--- config.mk ---
export PLATFORM = ihp-sg13g2
export DESIGN_NAME = sign_extend_stream
export DESIGN_NICKNAME = d
export VERILOG_FILES = /design/src/rtl/sign_extend_stream.sv
export SDC_FILE = /design/constraint.sdc
export NUM_CORES = 1
export LEC_CHECK = 0
export BUFFER_PORTS_ARGS = -buffer_cell sg13g2_buf_2
export CAP_MARGIN = 30
export CELL_PAD_IN_SITES_DETAIL_PLACEMENT = 1
export CELL_PAD_IN_SITES_GLOBAL_PLACEMENT = 1
export CORE_ASPECT_RATIO = 0.7
export CORE_MARGIN = 35
export CORE_UTILIZATION = 40
export CTS_CLUSTER_SIZE = 5
export DETAILED_ROUTE_END_ITERATION = 7
export HOLD_SLACK_MARGIN = 0.06
export PLACE_DENSITY = 0.85
export SYNTH_ARGS = -nofsm -noshare
export SYNTH_HDL_FRONTEND = slang
export SYNTH_SLANG_ARGS = --single-unit
--- constraint.sdc ---
create_clock -name clk -period 1.41 [get_ports clk]
set_input_delay 0.2115 -clock clk [delete_from_list [all_inputs] [get_ports clk]]
set_output_delay 0.2115 -clock clk [all_outputs]
set_load 0.005 [all_outputs]
--- src/rtl/sign_extend_stream.sv ---
// Streaming sign/zero extender with per-beat width and mode.
// Two-entry skid buffer gives full throughput under backpressure.
module sign_extend_stream #(
  parameter  int IN_W  = 8,
  parameter  int OUT_W = 32,
  parameter  int CNT_W = 16,
  localparam int LEN_W = $clog2(IN_W + 1)
) (
  input  logic             clk,
  input  logic             rst,
  input  logic             in_valid,
  output logic             in_ready,
  input  logic [IN_W-1:0]  in_data,
  input  logic [LEN_W-1:0] in_len,
  input  logic             in_mode,
  output logic             out_valid,
  input  logic             out_ready,
  output logic [OUT_W-1:0] out_data,
  output logic             out_neg,
  output logic [CNT_W-1:0] xfer_count
);

  typedef enum logic [1:0] {
    S_EMPTY,
    S_ONE,
    S_TWO
  } state_t;

  state_t             state_q, state_d;
  logic [OUT_W-1:0]   or_q, or_d;
  logic [OUT_W-1:0]   sr_q, sr_d;
  logic [CNT_W-1:0]   cnt_q, cnt_d;

  logic [LEN_W-1:0]   l_eff;
  logic [OUT_W-1:0]   pad;
  logic [OUT_W-1:0]   ext;
  logic               sign_b;
  logic               acc;
  logic               drn;

  // Width clamp: 0 or anything wider than the port means full width.
  always_comb begin
    if (in_len == '0 || in_len > LEN_W'(IN_W)) begin
      l_eff = LEN_W'(IN_W);
    end else begin
      l_eff = in_len;
    end
  end

  always_comb begin
    sign_b = 1'b0;
    for (int i = 0; i < IN_W; i++) begin
      if (i == int'(l_eff) - 1) begin
        sign_b = in_data[i];
      end
    end
  end

  always_comb begin
    pad = '0;
    pad[IN_W-1:0] = in_data;
    ext = '0;
    for (int i = 0; i < OUT_W; i++) begin
      if (i < int'(l_eff)) begin
        ext[i] = pad[i];
      end else begin
        ext[i] = in_mode & sign_b;
      end
    end
  end

  assign in_ready   = !rst && (state_q != S_TWO);
  assign out_valid  = (state_q != S_EMPTY);
  assign out_data   = or_q;
  assign out_neg    = or_q[OUT_W-1];
  assign xfer_count = cnt_q;

  assign acc = in_valid & in_ready;
  assign drn = out_valid & out_ready;

  always_comb begin
    state_d = state_q;
    or_d    = or_q;
    sr_d    = sr_q;
    unique case (state_q)
      S_EMPTY: begin
        if (acc) begin
          or_d    = ext;
          state_d = S_ONE;
        end
      end
      S_ONE: begin
        if (acc && drn) begin
          or_d = ext;
        end else if (acc) begin
          sr_d    = ext;
          state_d = S_TWO;
        end else if (drn) begin
          state_d = S_EMPTY;
        end
      end
      S_TWO: begin
        if (drn) begin
          or_d    = sr_q;
          state_d = S_ONE;
        end
      end
      default: state_d = S_EMPTY;
    endcase
  end

  always_comb begin
    cnt_d = cnt_q;
    if (drn && cnt_q != '1) begin
      cnt_d = cnt_q + CNT_W'(1);
    end
  end

  always_ff @(posedge clk) begin
    if (rst) begin
      state_q <= S_EMPTY;
      or_q    <= '0;
      sr_q    <= '0;
      cnt_q   <= '0;
    end else begin
      state_q <= state_d;
      or_q    <= or_d;
      sr_q    <= sr_d;
      cnt_q   <= cnt_d;
    end
  end

endmodule

Yosys cells after proc, flatten, opt, wreduce, memory -nomap -nowiden --
Index checks and enable logic that the tools add are counted.
Operators by class: bitwise gates (word level) 4, eq/ne operators 16, add/subtract/negate cells 2, $lt $le $gt $ge 16, muxes and demuxes 34, reductions and logical operators 13
Operators with widths (count):
- $mux 32 | 3
- $pmux 32 s3 | 1
- $logic_not 32->1 | 1
- $lt 4x4->1 const A | 7
- $mux 1 | 23
- $eq 4x5->1 const A | 4
- $add 16x1->16 const B | 1
- $lt 3x4->1 const A | 4
- $ne 16x16->1 const B | 1
- $eq 3x5->1 const A | 2
- $mux 2 | 5
- $ne 2x2->1 const B | 5
- $lt 1x4->1 const A | 2
- $lt 2x4->1 const A | 2
- $reduce_and 4->1 | 2
- $pmux 2 s3 | 1
- $eq 2x5->1 const A | 1
- $sub 4x1->5 const B | 1
- $gt 4x4->1 const B | 1
- $logic_not 4->1 | 1
- $mux 4 | 1
- $and 1x1->1 | 3
- $logic_and 1x1->1 | 3
- $ne 3x3->1 const B | 1
- 9 further kinds | 9
Word-level totals: word-level logic and storage cells 89, register bits after elaboration 66, bits of input ports 17

Depth between registers and ports, before layout --
Gate-level depths: netlist of run 1.
depth in word-level cells 17, gate-level depth with buffers 8, gate-level depth less buffers 6

Worst setup path before layout of run 1 --
OpenSTA, ideal clock, no wires.
kind register to register, start point register cnt_q[1] (netlist: xfer_count[1]), end point register cnt_q[11] (netlist: xfer_count[11]), setup slack 194 ps, clock period less this slack 1216 ps, buffers on the path 0, data arrival time 1094 ps, library setup time 122 ps, stages on the path, launching flop included 7, data required time 1288 ps, cell sequence dfrbpq_1 nand4_1 nor4_2 nor2b_2 nand4_1 xor2_1 nor2_1
Between the ends: cells in the longest elaborated chain, start to end 2, elaborated cells between the ends (all ways) 3, those cells by class 1 x add/sub; 1 x eq/ne; 1 x reduce/logical
RTL lines:
- start, declared | RTL line 32 | logic [CNT_W-1:0] cnt_q, cnt_d;
- start signal, assigned | RTL line 129 | cnt_q <= cnt_d;
- branches (longest 2 deep; another with $add 16x1->16)
Several ways; the timed one is not identified. A chain may end at the register's enable or synchronous reset.

Worst setup path in the final report of run 1 --
start point register cnt_q[9] (netlist: xfer_count[9]), end point register cnt_q[7] (netlist: xfer_count[7])
Between the ends: cells in the longest elaborated chain, start to end 2
RTL lines:
- $ne 16x16->1 | RTL line 114 | if (drn && cnt_q != '1) begin
- $logic_and 1x1->1 | RTL line 114
No other way between the ends.

==> results of run 1 <==
-- flip-flops by register name, summed over array words and instances (netlist names) --
name	flops
xfer_count	16
out_data	9
state_q	2
sr_q	9
-- metrics by stage --
stage	std cells	instance area [um2]	hold WS, ps
after floorplan	312	4370	268
after global routing	386	5030	143
after detailed placement	371	4840	289
final	386	5030	151
after global placement	371	4840	281
after CTS	384	4990	148
-- how the worst min path moves through the flow --
stage	from	slack, ps	depth (start not counted)	end
after floorplan	sr_q[5]	270	2	sr_q[5]
after global placement	sr_q[5]	280	2	sr_q[5]
after detailed placement	sr_q[5]	290	2	sr_q[5]
after CTS	rst	150	2	out_data[30]
after global routing	rst	140	2	out_data[30]
final	rst	150	2	out_data[30]
-- kinds of logic after synthesis --
| kind of cell | count (synthesis) | synth area share |
|---|---|---|
| multiplexers | 4 | 0.0190 |
| AO/OA/AOI/OAI | 59 | 0.145 |
| flip-flops | 36 | 0.429 |
| AND/OR/NAND/NOR | 123 | 0.266 |
| XOR/XNOR | 15 | 0.0530 |
| buffers and inverters | 39 | 0.0865 |
| other | 1 | 0.00177 |
-- worst max-delay path, stage by stage, from the launching register on --
cell and delay [ps]:
dfrbpq_1 240, and4_1 200, and4_1 210, a21oi_1 240, nand3_1 130, xor2_1 130, nor2_1 50
-- final cells by class --
class	count	area [um2]
Tie cell	36	261
Multi-Input combinational cell	201	1980
Clock buffer	9	131
Timing Repair Buffer	95	836
Clock inverter	4	21.8
Sequential cell	36	1760
Fill cell	723	4580
Inverter	5	27.2
-- cell usage in the layout (no fill, tap or decap), types with 9 or more instances in the layout --
master / instances
a21oi_1: 18
buf_1: 25
buf_2: 68
buf_4: 10
dfrbpq_1: 36
inv_1: 9
nand2_1: 27
nand3_1: 10
nor2_1: 32
o21ai_1: 22
tiehi: 36
xor2_1: 12
-- routing by layer --
| layer | GRT usage | up-vias | wire length (um) |
|---|---|---|---|
| Metal2 | 0.103 | 966 | 5380 |
| Metal5 | 0 | - | 0 |
| Metal1 | - | 1134 | - |
| Metal3 | 0.0841 | 19 | 5070 |
| Metal4 | 0 | 0 | 58 |
-- power by group --
part           switching, W  internal (W)
logic              0.000150      0.000108
clock network      0.000235      0.000242
registers         0.0000136       0.00142
total              0.000399       0.00177
-- repair_timing --
action | in CTS | in global routing
hold buffers | 0 | 0
setup buffers | 0 | 2
resized for setup | 0 | 0
setup endpoints to repair | 0 | 5
==> flow_summary.json, run 1 <==
{
  "tap_cells": 0,
  "start_util": 0.428,
  "drv_fanout": 0,
  "drtIter0Drc": 76,
  "dieArea_um2": 29600,
  "reg2reg_from": "xfer_count[9]",
  "area_growth_pct": 22.2,
  "required_ps": 1510,
  "clkSinkCount": 36,
  "layout-drive-gt1-share": 0.233,
  "grt_overflow": 0,
  "dpl_worst_slack_ps": 27.7,
  "cp-endpoint": "xfer_count[7]",
  "nNetsFinal": 401,
  "drv_cap": 0,
  "cts_tree": "done",
  "reg2reg_to": "xfer_count[7]",
  "synth_area_leaders": "dfrbpq_1 (43%), nor2_1 (5.6%), buf_1 (4.9%)",
  "track_usage": 0.0463,
  "rsz0062_at_grt": "no",
  "p_total_w": 0.00217,
  "yosysWarnings": 1,
  "insertion_delay_ps": 230,
  "yosysTopAreaCell": "dfrbpq_1",
  "slew_headroom": 0.858,
  "synthesis.instances": 277,
  "io_buffer_count": 67,
  "vias_per_cell": 5.49,
  "hold_viol": 0,
  "wirelength_um": 10500,
  "worst_slew_pin_slew_ps": 356,
  "start_kind": "flip-flop",
  "critPathKind": "flip-flop to flip-flop",
  "io_pins": 68,
  "startpoint": "xfer_count[9]",
  "grt_pass1_vias": 2277,
  "syn_area_um2": 4110,
  "n_antenna_cell": 0,
  "end_kind": "flip-flop",
  "fmax_mhz": 756,
  "ys.flop_type": "dfrbpq_1",
  "place_congestion": 0.575,
  "placementRows": 21,
  "die_h_um": 155,
  "syn_area_per_cell_um2": 14.8,
  "p_leak_nw": 264,
  "synth_top_area_frac": 0.429,
  "cts-root-buf": "buf_4",
  "fin_setup_tns_ps": 0,
  "ir_worst_vdd_uv": 7270,
  "grt_pass1_wl_um": 15500,
  "core-area_um2": 9600,
  "vias": 2119,
  "worst_hold_path_type": "primary input to flip-flop",
  "synthTopCellsByCount": "dfrbpq_1 (36), nor2_1 (32), buf_1 (28)",
  "antenna_found_initial": 0,
  "utilization": 0.523,
  "status": "completed",
  "cts_max_level": 3,
  "finalWorstSetupSlack_ps": 86.7,
  "dp_hpwl_um": 8800,
  "synth_cell_types": 34,
  "routedWlPerCell_um": 27.2,
  "firstDrtPassIters": 4,
  "powerDensity_nw_per_um2": 431,
  "drc": 0,
  "yosysMostFrequentCell": "dfrbpq_1",
  "ys_ff_latch": 36,
  "reg2regPathDepth": 6,
  "ys_seq_area_frac": 0.429,
  "r2r_slack_ps": 90,
  "chipWidth_um": 191,
  "worstPathMaxFanout": 8,
  "finalSetupViolCount": 0,
  "grt_start_max_net_pins": 9,
  "arrival_ps": 1420,
  "cts.clk_slew.worst_paths_ps": 40,
  "period_share": 0.939,
  "fin_skew_ps": 4.62,
  "numCtsBuffers": 9,
  "clockBufferDepth": 2,
  "maxSlewViolCount": 0,
  "post-route-min-period_ps": 1320,
  "antenna_left": 0
}
Power figures use the tool's default switching activity.
==> run 2, diff against run 1 <==
- clock period: 1.41 -> 1.3 ns (I/O delays scaled with it)
==> flow_summary.json, run 2 (synthesized netlist as in run 1, its figures left out) <==
{
  "fin_setup_tns_ps": 0,
  "clockBufferDepth": 2,
  "crit_path_top_delay_cell": "nor2b_2",
  "crit_chain": "nand4_1 -> buf_2 -> nor4_2 -> nor2b_2 -> buf_2 -> nand2_1 -> xor2_1 -> nor2_1",
  "worstPathMaxFanout": 4,
  "layout-drive-gt1-share": 0.234,
  "intPower_w": 0.00192,
  "dieArea_um2": 29600,
  "slew_headroom": 0.891,
  "crit_path_frequent_cell": "buf_2",
  "required_ps": 1400,
  "worst_hold_path_type": "primary input to flip-flop",
  "utilization": 0.536,
  "cts.clk_slew.worst_paths_ps": 40,
  "p_sw_frac": 0.188,
  "p_leak_nw": 255,
  "grt_start_max_net_pins": 9,
  "critPathKind": "flip-flop to flip-flop",
  "start_kind": "flip-flop",
  "chipWidth_um": 191,
  "fin_skew_ps": 3.83,
  "die_h_um": 155,
  "rsz0062_at_grt": "yes",
  "largest_reg_flops": 16,
  "worst_path_largest_cell_delay_ps": 200,
  "routedWlPerCell_um": 27.4,
  "p_comb_frac": 0.124,
  "worst_slew_pin_slew_ps": 274,
  "net-switching-power_w": 0.000447,
  "io_pins": 68,
  "insertion_delay_ps": 220,
  "antenna_left": 0,
  "place_congestion": 0.573,
  "grt_overflow": 0,
  "drv_fanout": 0,
  "start_util": 0.428,
  "antenna_found_initial": 0,
  "maxSlewViolCount": 0,
  "wirelength_um": 11000,
  "cts_tree": "done",
  "area_growth_pct": 25.2,
  "cts_max_level": 3,
  "finalSetupViolCount": 0,
  "placementRows": 21,
  "vias": 2211,
  "core-area_um2": 9600,
  "clkSinkCount": 36,
  "nNetsFinal": 417,
  "dp_hpwl_um": 9260,
  "drtIter0Drc": 129,
  "p_seq_frac": 0.655,
  "tap_cells": 0,
  "n_antenna_cell": 0,
  "firstDrtPassIters": 4,
  "arrival_ps": 1370,
  "powerDensity_nw_per_um2": 460,
  "track_usage": 0.0490,
  "most-common-layout-cells": "buf_2 (70), buf_1 (40), tiehi (36)",
  "vias_per_cell": 5.50,
  "numCtsBuffers": 9,
  "grt_pass1_vias": 2272,
  "hold_viol": 0,
  "end_kind": "flip-flop",
  "whs_ps": 153,
  "cts-root-buf": "buf_4",
  "pwr-share-clk": 0.221,
  "drv_cap": 0,
  "status": "completed",
  "final_common_cell": "buf_2",
  "drc": 0,
  "fmax_mhz": 786,
  "period_share": 0.978,
  "grt_pass1_wl_um": 16400,
  "post-route-min-period_ps": 1270,
  "io_buffer_count": 67,
  "ir_worst_vdd_uv": 10800
}
run 2: cell count changes in the layout (fill, tap and decap cells not counted), sizes merged:
cell / delta
buf: +16
run 2: area by class of cell:
| class | count | area (um2) |
|---|---|---|
| clock buffers | 9 | 131 |
| clock inverters | 4 | 21.8 |
| fillers | 719 | 4450 |
| inverters | 5 | 27.2 |
| multi-input cells | 201 | 1990 |
| flip-flops and latches | 36 | 1770 |
| tie cells | 36 | 261 |
| repair buffers | 111 | 949 |
run 2: path summary, 6_finish.rpt:
| kind | startpoint | end | slack (ps) | cells past startpoint |
|---|---|---|---|---|
| max reg2reg | xfer_count[0] | xfer_count[9] | 30 | 8 |
| min reg2reg | sr_q[5] | sr_q[5] | 300 | 2 |
| max | xfer_count[0] | xfer_count[9] | 30 | 8 |
| min | rst | state_q[1] | 150 | 2 |
run 2: power groups by stage:
| stage | combinational, W | sequential, W | clock (W) |
|---|---|---|---|
| after floorplan | 0.000164 | 0.00157 | 0 |
| after global placement | 0.000282 | 0.00157 | 0 |
| after global routing | 0.000327 | 0.00155 | 0.000579 |
| after detailed placement | 0.000293 | 0.00157 | 0 |
| after CTS | 0.000295 | 0.00155 | 0.000540 |
| final | 0.000294 | 0.00155 | 0.000525 |
run 2: per-layer routing:
metal   wire [um]  track usage
Metal4        153            0
Metal2       5670        0.116
Metal5          0            0
Metal3       5190       0.0831
run 2: stage by stage:
step	cells	worst slack (ps)	power [W]	instance area, um2
2_1_floorplan	312	84.0	0.00174	4370
3_5_place_dp	387	-57.8	0.00186	4970
5_1_grt	402	-48.2	0.00246	5150
6_report	402	28.3	0.00237	5150
3_3_place_gp	387	16.4	0.00185	4970
4_1_cts	401	24.1	0.00239	5130
run 2: critical path: cells and delay by family, from the launching register on:
kind / cells / cell delay, ps
flip-flops: 1 / 190
XOR/XNOR: 1 / 100
AND/OR/NAND/NOR: 5 / 630
buffers and inverters: 2 / 240
run 2: repair_timing:
item	4_1_cts	5_1_grt
hold buffers	0	0
gates cloned	0	0
setup endpoints to repair	4	6
pin swaps	1	4
gates resized for setup	1	3
setup buffers	1	2
==> run 3, diff against run 2 <==
- ABC_AREA: default -> 1
- CORE_UTILIZATION: 40 -> 39
- PLACE_DENSITY: 0.85 -> 0.86
==> flow_summary.json, run 3 <==
{
  "worst_slew_pin_slew_ps": 211,
  "die_h_um": 154,
  "area_growth_pct": 43.9,
  "n_antenna_cell": 0,
  "fin_skew_ps": 11.5,
  "firstDrtPassIters": 4,
  "antenna_found_initial": 0,
  "powerDensity_nw_per_um2": 458,
  "crit_path_frequent_cell": "buf_1",
  "drtIter0Drc": 264,
  "clkSinkCount": 36,
  "chipWidth_um": 189,
  "numCtsBuffers": 9,
  "maxSlewViolCount": 0,
  "final_common_cell": "buf_1",
  "synth_cell_types": 26,
  "path_buf_inv": 7,
  "synthTopCellsByCount": "nor2_1 (43), nand2_1 (41), a21oi_1 (40)",
  "yosysTopAreaCell": "dfrbpq_1",
  "utilization": 0.594,
  "syn_area_per_cell_um2": 13.2,
  "largest_reg_flops": 16,
  "cts-root-buf": "buf_4",
  "r2r_slack_ps": -360,
  "hold_viol": 0,
  "post-route-min-period_ps": 1660,
  "vias_per_cell": 5.91,
  "cts_max_level": 3,
  "antenna_left": 0,
  "grt_pass1_vias": 2566,
  "violations": "negative setup slack",
  "cts_tree": "done",
  "critPathKind": "flip-flop to flip-flop",
  "placementRows": 21,
  "drv_cap": 0,
  "dieArea_um2": 29100,
  "wirelength_um": 14900,
  "required_ps": 1410,
  "track_usage": 0.0558,
  "ys.flop_type": "dfrbpq_1",
  "wl_metal2_um": 7890,
  "fmax_mhz": 602,
  "holdCritStartpoint": "in_mode",
  "slew_headroom": 0.916,
  "clockBufferDepth": 2,
  "io_pins": 68,
  "ir_worst_vdd_uv": 5600,
  "place_congestion": 0.558,
  "dp.cells": 421,
  "end_kind": "flip-flop",
  "worst_path_largest_cell_delay_ps": 200,
  "crit_path_top_delay_cell": "dfrbpq_2",
  "yosysMostFrequentCell": "nor2_1",
  "nNetsFinal": 483,
  "ys_seq_area_frac": 0.453,
  "tap_cells": 0,
  "grt_pass1_wl_um": 18500,
  "routedWlPerCell_um": 31.7,
  "postCtsHoldBufs": 0,
  "startpoint": "xfer_count[1]",
  "yosysWarnings": 1,
  "critical_path.top_delay_family": "simple AND/OR/NAND/NOR gates",
  "grt_overflow": 0,
  "period_share": 1.28,
  "wl_metal3_um": 5940,
  "synth_top_area_frac": 0.453,
  "metal4_length_um": 1050,
  "drc": 0,
  "layout-drive-gt1-share": 0.321,
  "synth_area_leaders": "dfrbpq_1 (45%), a21oi_1 (9.3%), nor2_1 (8.0%)",
  "drv_fanout": 0,
  "most-common-layout-cells": "buf_1 (79), buf_2 (70), tiehi (36)",
  "vias": 2780,
  "dp_hpwl_um": 9170,
  "fin_cells": 470,
  "insertion_delay_ps": 230,
  "arrival_ps": 1770,
  "reg2reg_from": "xfer_count[1]",
  "grt_start_max_net_pins": 9,
  "rsz0062_at_grt": "yes",
  "start_util": 0.412,
  "start_kind": "flip-flop",
  "fillCellCount": 708,
  "p_leak_nw": 212,
  "worst_hold_path_type": "primary input to flip-flop",
  "syn_area_um2": 3900,
  "finalSetupViolCount": 20,
  "core-area_um2": 9450,
  "worstPathMaxFanout": 3,
  "status": "finished, violations left",
  "ys_ff_latch": 36,
  "crit_chain": "nand2_2 -> nor3_2 -> nand4_1 -> buf_2 -> nor3_2 -> buf_1 -> buf_1 -> buf_1 -> buf_1 -> buf_1 -> inv_1 -> nor2_2 -> nand2_1 -> xnor2_1 -> nand3_1 -> a21oi_2",
  "finalWorstSetupSlack_ps": -360,
  "io_buffer_count": 67,
  "synthesis.instances": 296,
  "cts.clk_slew.worst_paths_ps": 50
}
run 3: layout make-up:
type	count	area (um2)	share of cell area
multi-input combinational	192	1840	0.328
sequential	36	1770	0.316
timing repair buffer	156	1360	0.243
tie	36	261	0.0466
inverter	35	205	0.0366
clock buffer	11	145	0.0259
clock inverter	4	21.8	0.00388
run 3: what timing repair did:
item,4_1_cts,5_1_grt
endpoints found under the setup margin,25,34
setup buffers,18,20
pin swaps,5,20
resized for setup,16,47
run 3: per-stage QoR:
| step | instance area, um2 | setup slack, ps | TNS, ps | hold slack, ps | power [W] |
|---|---|---|---|---|---|
| finish | 5610 | -360 | -4790 | 189 | 0.00257 |
| global route | 5610 | -487 | -8220 | 165 | 0.00266 |
| CTS | 5300 | -298 | -4140 | 161 | 0.00250 |
| detailed placement | 4930 | -245 | -5590 | 298 | 0.00192 |
| global placement | 4930 | -115 | -2420 | 284 | 0.00191 |
| floorplan | 4160 | -147 | -1450 | 269 | 0.00176 |
run 3: logic make-up (layout without fill, tap and decap cells):
group | count (synthesis) | in the layout | synth area share
and+or+nand+nor | 122 | 122 | 0.255
buffers and inverters | 67 | 206 | 0.119
AOI/OAI and AO/OA | 65 | 65 | 0.153
DFF | 36 | 36 | 0.453
xor gates and xnor gates | 5 | 5 | 0.0186
other | 1 | 36 | 0.00186
run 3: report_power, final:
group | total (W) | switching [W] | internal [W]
registers | 0.00157 | 0.0000175 | 0.00155
clock network | 0.000580 | 0.000300 | 0.000281
logic | 0.000415 | 0.000248 | 0.000167
run 3: worst min-delay path, cell delays in order:
cell and delay (ps):
buf_2 80, nand3_1 50, a21oi_1 60
run 3: final timing paths:
| check | cells after the start | end |
|---|---|---|
| max | 16 | xfer_count[11] |
| max reg2reg | 16 | xfer_count[11] |
| min | 3 | out_data[30] |
| min reg2reg | 2 | sr_q[0] |
run 3: routing by layer:
layer | vias up | track usage | share of wire
Metal5 | - | 0 | 0
Metal1 | 1275 | - | -
Metal2 | 1356 | 0.148 | 0.53
Metal4 | 0 | 0.000739 | 0.070
Metal3 | 149 | 0.0819 | 0.40
